$ cat src/rtl/cim_tile_writeback.sv
// cim_tile_writeback: two-lane round-robin tile arbiter that packs
// 6x6 tiles into single SRAM words, one registered write per cycle.
module cim_tile_writeback #(
  parameter int DW = 12,
  parameter int TN = 6,
  parameter int MW = 512,
  parameter int AW = 8,
  parameter int CW = 16
) (
  input  logic                          clk,
  input  logic                          rst_n,
  input  logic [TN-1:0][TN-1:0][DW-1:0] pe1_tile_i,
  input  logic [7:0]                    pe1_od_i,
  input  logic [AW-1:0]                 pe1_addr_i,
  input  logic                          pe1_valid_i,
  output logic                          pe1_ready_o,
  input  logic [TN-1:0][TN-1:0][DW-1:0] pe2_tile_i,
  input  logic [7:0]                    pe2_od_i,
  input  logic [AW-1:0]                 pe2_addr_i,
  input  logic                          pe2_valid_i,
  output logic                          pe2_ready_o,
  input  logic                          halt_i,
  output logic                          mem_we_o,
  output logic [AW-1:0]                 mem_addr_o,
  output logic [7:0]                    mem_od_o,
  output logic [MW-1:0]                 mem_wdata_o,
  output logic [CW-1:0]                 wr_count_o,
  output logic                          busy_o
);

  typedef logic [TN-1:0][TN-1:0][DW-1:0] tile_t;

  typedef struct packed {
    tile_t         tile;
    logic [7:0]    od;
    logic [AW-1:0] addr;
  } slot_t;

  typedef enum logic {
    LANE1,
    LANE2
  } lane_e;

  slot_t         s1_q;
  slot_t         s2_q;
  slot_t         win;
  logic          full1_q;
  logic          full2_q;
  logic          gnt1;
  logic          gnt2;
  logic          gnt;
  logic          acc1;
  logic          acc2;
  lane_e         last_q;
  logic [MW-1:0] pack;

  always_comb begin
    gnt1 = 1'b0;
    gnt2 = 1'b0;
    if (!halt_i) begin
      unique case (1'b1)
        full1_q && full2_q: begin
          gnt1 = (last_q == LANE2);
          gnt2 = (last_q == LANE1);
        end
        full1_q && !full2_q: gnt1 = 1'b1;
        !full1_q && full2_q: gnt2 = 1'b1;
        default: ;
      endcase
    end
  end

  assign gnt = gnt1 | gnt2;

  // A granted lane frees its slot on the same edge it may be reloaded.
  assign pe1_ready_o = !full1_q || gnt1;
  assign pe2_ready_o = !full2_q || gnt2;
  assign acc1 = pe1_valid_i && pe1_ready_o;
  assign acc2 = pe2_valid_i && pe2_ready_o;

  always_comb begin
    win = s1_q;
    unique case (1'b1)
      gnt1:    win = s1_q;
      gnt2:    win = s2_q;
      default: win = s1_q;
    endcase
  end

  always_comb begin
    pack = '0;
    for (int r = 0; r < TN; r++) begin
      for (int c = 0; c < TN; c++) begin
        pack[DW*(TN*r+c) +: DW] = win.tile[r][c];
      end
    end
  end

  always_ff @(posedge clk or negedge rst_n) begin
    if (!rst_n) begin
      s1_q    <= '0;
      s2_q    <= '0;
      full1_q <= 1'b0;
      full2_q <= 1'b0;
      last_q  <= LANE2;
    end else begin
      if (acc1) begin
        s1_q <= '{tile: pe1_tile_i, od: pe1_od_i, addr: pe1_addr_i};
      end
      if (acc2) begin
        s2_q <= '{tile: pe2_tile_i, od: pe2_od_i, addr: pe2_addr_i};
      end
      full1_q <= acc1 || (full1_q && !gnt1);
      full2_q <= acc2 || (full2_q && !gnt2);
      if (gnt) begin
        last_q <= gnt1 ? LANE1 : LANE2;
      end
    end
  end

  always_ff @(posedge clk or negedge rst_n) begin
    if (!rst_n) begin
      mem_we_o    <= 1'b0;
      mem_addr_o  <= '0;
      mem_od_o    <= '0;
      mem_wdata_o <= '0;
      wr_count_o  <= '0;
    end else begin
      mem_we_o <= gnt;
      if (gnt) begin
        mem_addr_o  <= win.addr;
        mem_od_o    <= win.od;
        mem_wdata_o <= pack;
        wr_count_o  <= wr_count_o + CW'(1);
      end
    end
  end

  assign busy_o = full1_q || full2_q || mem_we_o;

endmodule
$ cat config.mk
export PLATFORM = ihp-sg13g2
export DESIGN_NAME = cim_tile_writeback
export DESIGN_NICKNAME = d
export VERILOG_FILES = /design/src/rtl/cim_tile_writeback.sv
export SDC_FILE = /design/constraint.sdc
export NUM_CORES = 2
export LEC_CHECK = 0
export BUFFER_PORTS_ARGS = -buffer_cell sg13g2_buf_2
export CAP_MARGIN = 5
export CORE_ASPECT_RATIO = 0.8
export CORE_MARGIN = 17
export CORE_UTILIZATION = 30
export DETAILED_ROUTE_END_ITERATION = 7
export GPL_ROUTABILITY_DRIVEN = 0
export HOLD_SLACK_MARGIN = 0.06
export REMOVE_ABC_BUFFERS = 1
export SLEW_MARGIN = 40
export SYNTH_ARGS = -nofsm -noshare
export SYNTH_HDL_FRONTEND = slang
export SYNTH_SLANG_ARGS = --single-unit
$ cat constraint.sdc
create_clock -name clk -period 1.5 [get_ports clk]
set_input_delay 0.225 -clock clk [delete_from_list [all_inputs] [get_ports clk]]
set_output_delay 0.225 -clock clk [all_outputs]
set_load 0.02 [all_outputs]
# Word-level counts from Yosys, hierarchy flattened
# Cells that the tools add are included.
# word_totals
register_bits	1364
latch_bits	0
ram_bits	0
mem_bits_ro	0
input_bits	901
output_inout_bits	548
elab_cells	110
memories	0
# classes
addsub	1
multipliers	0
div	0
n_lt_le_gt_ge	0
n_eq_ne	0
n_shift	0
mux	6
bitwise_logic	2
n_reduce_logical	17
# op_table
op	count
$mux 448	1
$add 16x1->16 const B	1
$logic_and 1x1->1	7
$logic_or 1x1->1	6
$logic_not 1->1	4
$pmux 1 s2	2
$mux 1	3
$not 1->1	1
$or 1x1->1	1

# Logic depth before layout (Yosys ltp)
# logic_depth
ltp_word	7
mapped_depth	9

# Least setup slack after synthesis
# OpenSTA, ideal clock, no wires.
# synth_path
path_kind	input to register
start	input port halt_i
end	register s2_q[0] (netlist name)
t_arrival_ps	1103
t_required_ps	1382
setup_slack_ps	279
stages	7
cell_sequence	buf_4 o21ai_1 nand2_2 buf_8 buf_16 buf_16 mux2_1
# synth_via
elab_chain_len	3
# synth_rtl
item	line	rtl
from (decl)	22	input logic halt_i,
$mux 1	60	if (!halt_i) begin
$logic_or 1x1->1	77	assign pe2_ready_o = !full2_q || gnt2;
named net pe2_ready_o	21	output logic pe2_ready_o,
$logic_and 1x1->1	79	assign acc2 = pe2_valid_i && pe2_ready_o;
to (signal assigned)	111	s2_q <= '{tile: pe2_tile_i, od: pe2_od_i, addr: pe2_addr_i};
to (decl)	45	slot_t s2_q;
# The timed path passes the listed nets, and every way through them passes these cells.
# A chain may end at the register's enable or synchronous reset.

# Final worst setup path
# layout_path
start	register full2_q
end	register mem_wdata_o[3]
# layout_via
elab_chain_len	5
elab_cells_between_ends	10
classes_between	mux (5); bitwise (1); reduce/logical (4)
# layout_rtl
item	line	rtl
from (decl)	48	logic full2_q;
from (signal assigned)	114	full2_q <= acc2 || (full2_q && !gnt2);
$logic_not 1->1	66	full1_q && !full2_q: gnt1 = 1'b1;
$logic_and 1x1->1	66	
$pmux 1 s2	61	unique case (1'b1)
$mux 1	60	
$or 1x1->1	73	assign gnt = gnt1 | gnt2;
to (signal assigned)	133	mem_wdata_o <= pack;
to (decl)	26	output logic [MW-1:0] mem_wdata_o,
# Parallel ways exist; a longest one is shown, timed or not.

==> summary.txt <==
Status
  • Outcome: finished, violations left
  • Violated checks: fanout limit

Clocking
  • Reg clk slew, reported paths: 0.02 ns
  • CTS H-tree depth: 5
  • CTS tree: done
  • Root Buffer: buf_16
  • TritonCTS buffer count: 220
  • Clock tree sinks: 1,364
  • Clock latency at the later pin of the worst-skew pair: 0.44 ns
  • Clk buf depth: 4

Synth
  • Synth Flop Type: dfrbpq_1
  • Synthesis Warnings: 1
  • Mapped Area: 106,000 µm²
  • Seq/Total Area, Yosys: 0.632
  • Mean Syn Cell Area: 23.5 µm²
  • Unique masters post-synth: 30
  • Mapped Cells: 4,499
  • Synth Register Bits: 1,364

Pwr
  • Cell area power density: 875 nW/µm²
  • VDD IR max: 31.6 mV
  • Pint: 98.9 mW
  • Sw frac: 0.230
  • Comb power frac: 0.188
  • Sequential power share: 0.546
  • Leak pwr: 14,200 nW
  • Clock power share: 0.265
  • P_sw: 29.5 mW

Finish
  • Post-layout instance area: 147,000 µm²
  • Most frequent cells in the layout: buf_2 (1,603), dfrbpq_1 (1,363), dlygate4sd3_1 (899)
  • Nets: 8,457
  • Layout area overhead: 38.8%
  • Share of cells above drive strength 1: 0.273
  • Multi-input gate area: 31,500 µm²
  • Register area: 66,800 µm²
  • Final design utilization: 0.421
  • Most common cell after layout, fill and taps aside: buf_2
  • FILL cells: 19,200

Critical path
  • Startpoint types: flop
  • Critical Path RT: 1.79 ns
  • Setup CP Type: reg -> reg
  • Worst setup EP type: flop
  • Crit path max fanout: 8
  • Reg-to-reg setup timing slack: 0.06 ns
  • CP arrival: 1.72 ns

GRT
  • First-pass GRT wire length: 451 mm
  • GRT Util Overall: 0.102
  • Number of global-route vias before repair: 50,300
  • Grt ovf: 0
  • Largest net degree at the start of global routing: 17
  • Initial antenna violation count: 3

Timing
  • Worst Tran Pin Value: 0.285 ns
  • Slew Limit Fails: 0
  • Max-fanout violation count: 1
  • Final Cycle Share: 0.957
  • Max_slew headroom: 0.886
  • Final setup viols: 0
  • Hold Violations, Final: 0
  • Clk_skew: 0.0198 ns
  • Final worst path period need: 1.44 ns
  • Fmax: 696 MHz
  • RSZ-0062 raised after global routing: yes

Floorplan
  • Die W: 698 µm
  • DIE HEIGHT: 565 µm
  • # Taps: 0
  • I/O pins: 1,449
  • Initial Util: 0.303
  • Core footprint: 348,000 µm²
  • Die area: 394,000 µm²
  • Row Count: 139

Drt
  • Vias per cell: 6.30
  • WL Metal2: 155 mm
  • WL/cell: 43.2 µm
  • DR top layer: Metal5
  • Drt pass-1 iters: 5
  • Routed wl Metal3: 156 mm
  • DR DRC count: 0
  • Vias: 47,600
  • DR WL Metal4: 14.0 mm
  • Antenna viol nets, final: 0
  • Initial DRC Count: 3,122
  • Routed wire length: 327 mm

Placed design
  • Detail Placement HPWL: 245 mm
  • Port-buffer cells: 1,368
  • DP Area: 121,000 µm²

Hold path
  • Worst hold path class: in -> reg

Flow run
  • Max_cap viols: 0
-- cell usage after synthesis (2+ instances only) --
library cell	instances	area share
dfrbpq_1	1364	0.63
mux2_1	896	0.15
nand2_1	452	0.031
a21oi_1	449	0.039
o21ai_1	449	0.039
nor2_1	448	0.031
buf_2	142	0.012
buf_16	94	0.040
buf_1	91	0.0062
buf_4	40	0.0055
buf_8	23	0.0051
xnor2_1	13	0.0018
nand4_1	7	0.00072
and2_1	5	0.00043
nand3_1	4	0.00034
nand2b_1	3	0.00026
xor2_1	3	0.00041
and3_1	2	0.00024
inv_1	2	0.00010
nor3_1	2	0.00017
-- cell families after synthesis --
kind of cell,synth area share
multiplexers,0.154
XOR/XNOR,0.00220
buffers and inverters,0.0696
other,0.0000687
AND/OR/NAND/NOR,0.0649
AO/OA/AOI/OAI,0.0772
flip-flops,0.632
-- area by class of cell --
type / instances / share of cell area
flip-flops and latches: 1364 / 0.456
repair buffers: 3146 / 0.254
multi-input cells: 2741 / 0.215
clock buffers: 232 / 0.0716
tie cells: 80 / 0.00396
inverters: 3 / 0.000124
clock inverters: 1 / 0.0000371
diodes: 1 / 0.0000371
-- flip-flops by register name (all words and copies together) (netlist names) --
name / cells
mem_we_o: 1
full2_q: 1
mem_wdata_o: 432
mem_addr_o: 8
s1_q: 448
last_q: 1
mem_od_o: 8
full1_q: 1
s2_q: 448
wr_count_o: 16
-- critical path: stages (launching register included) --
cell and delay (ns):
dfrbpq_1 0.22, nor2_2 0.05, or2_2 0.16, inv_2 0.08, buf_8 0.11, buf_8 0.10
buf_8 0.09, buf_2 0.09, buf_2 0.14, a21oi_1 0.12, o21ai_1 0.13
-- through the flow --
stage | hold slack [ns] | power (mW) | setup slack [ns] | setup TNS (ns) | instances
after global routing | 0.119 | 132 | -0.0577 | -0.0853 | 7568
after detailed placement | 0.276 | 92.2 | -0.222 | -5.34 | 6430
after CTS | 0.0709 | 128 | -0.0418 | -0.0418 | 7566
after global placement | 0.272 | 91.7 | -0.0459 | -0.766 | 6422
after floorplan | 0.301 | 82.2 | -11.48 | - | 4188
final | 0.263 | 128 | 0.0640 | 0 | 7568
-- metal layers --
metal   vias up  GRT usage
Metal1    22600          -
Metal2    23400      0.225
Metal3     1542      0.178
Metal4       64    0.00667
Metal5        -    0.00156
-- power groups by stage --
stage | combinational (mW) | sequential, mW | clock [mW]
floorplan | 15.3 | 66.9 | 0
global placement | 21.7 | 70.0 | 0
detailed placement | 22.0 | 70.2 | 0
CTS | 23.7 | 69.9 | 34.1
global route | 25.8 | 70.8 | 35.5
finish | 24.2 | 70.1 | 34.1
-- path summary, 6_finish.rpt --
check                              endpoint             start  cells after the start
max in group asynchronous           s2_q[6]             rst_n                      6
min reg2reg                mem_wdata_o[366]  mem_wdata_o[366]                      2
min in group asynchronous         s1_q[380]             rst_n                      2
min                           wr_count_o[5]            halt_i                      5
max                          mem_wdata_o[3]           full2_q                     10
max reg2reg                  mem_wdata_o[3]           full2_q                     10
-- what timing repair did --
item | CTS | global route
setup buffers | 4 | 1
resized for setup | 6 | 16
pin swaps | 0 | 1
hold buffers | 899 | 0
endpoints found under the hold margin | 898 | 0
setup endpoints to repair | 14 | 85
No activity file was read; power rests on OpenSTA's default activity.
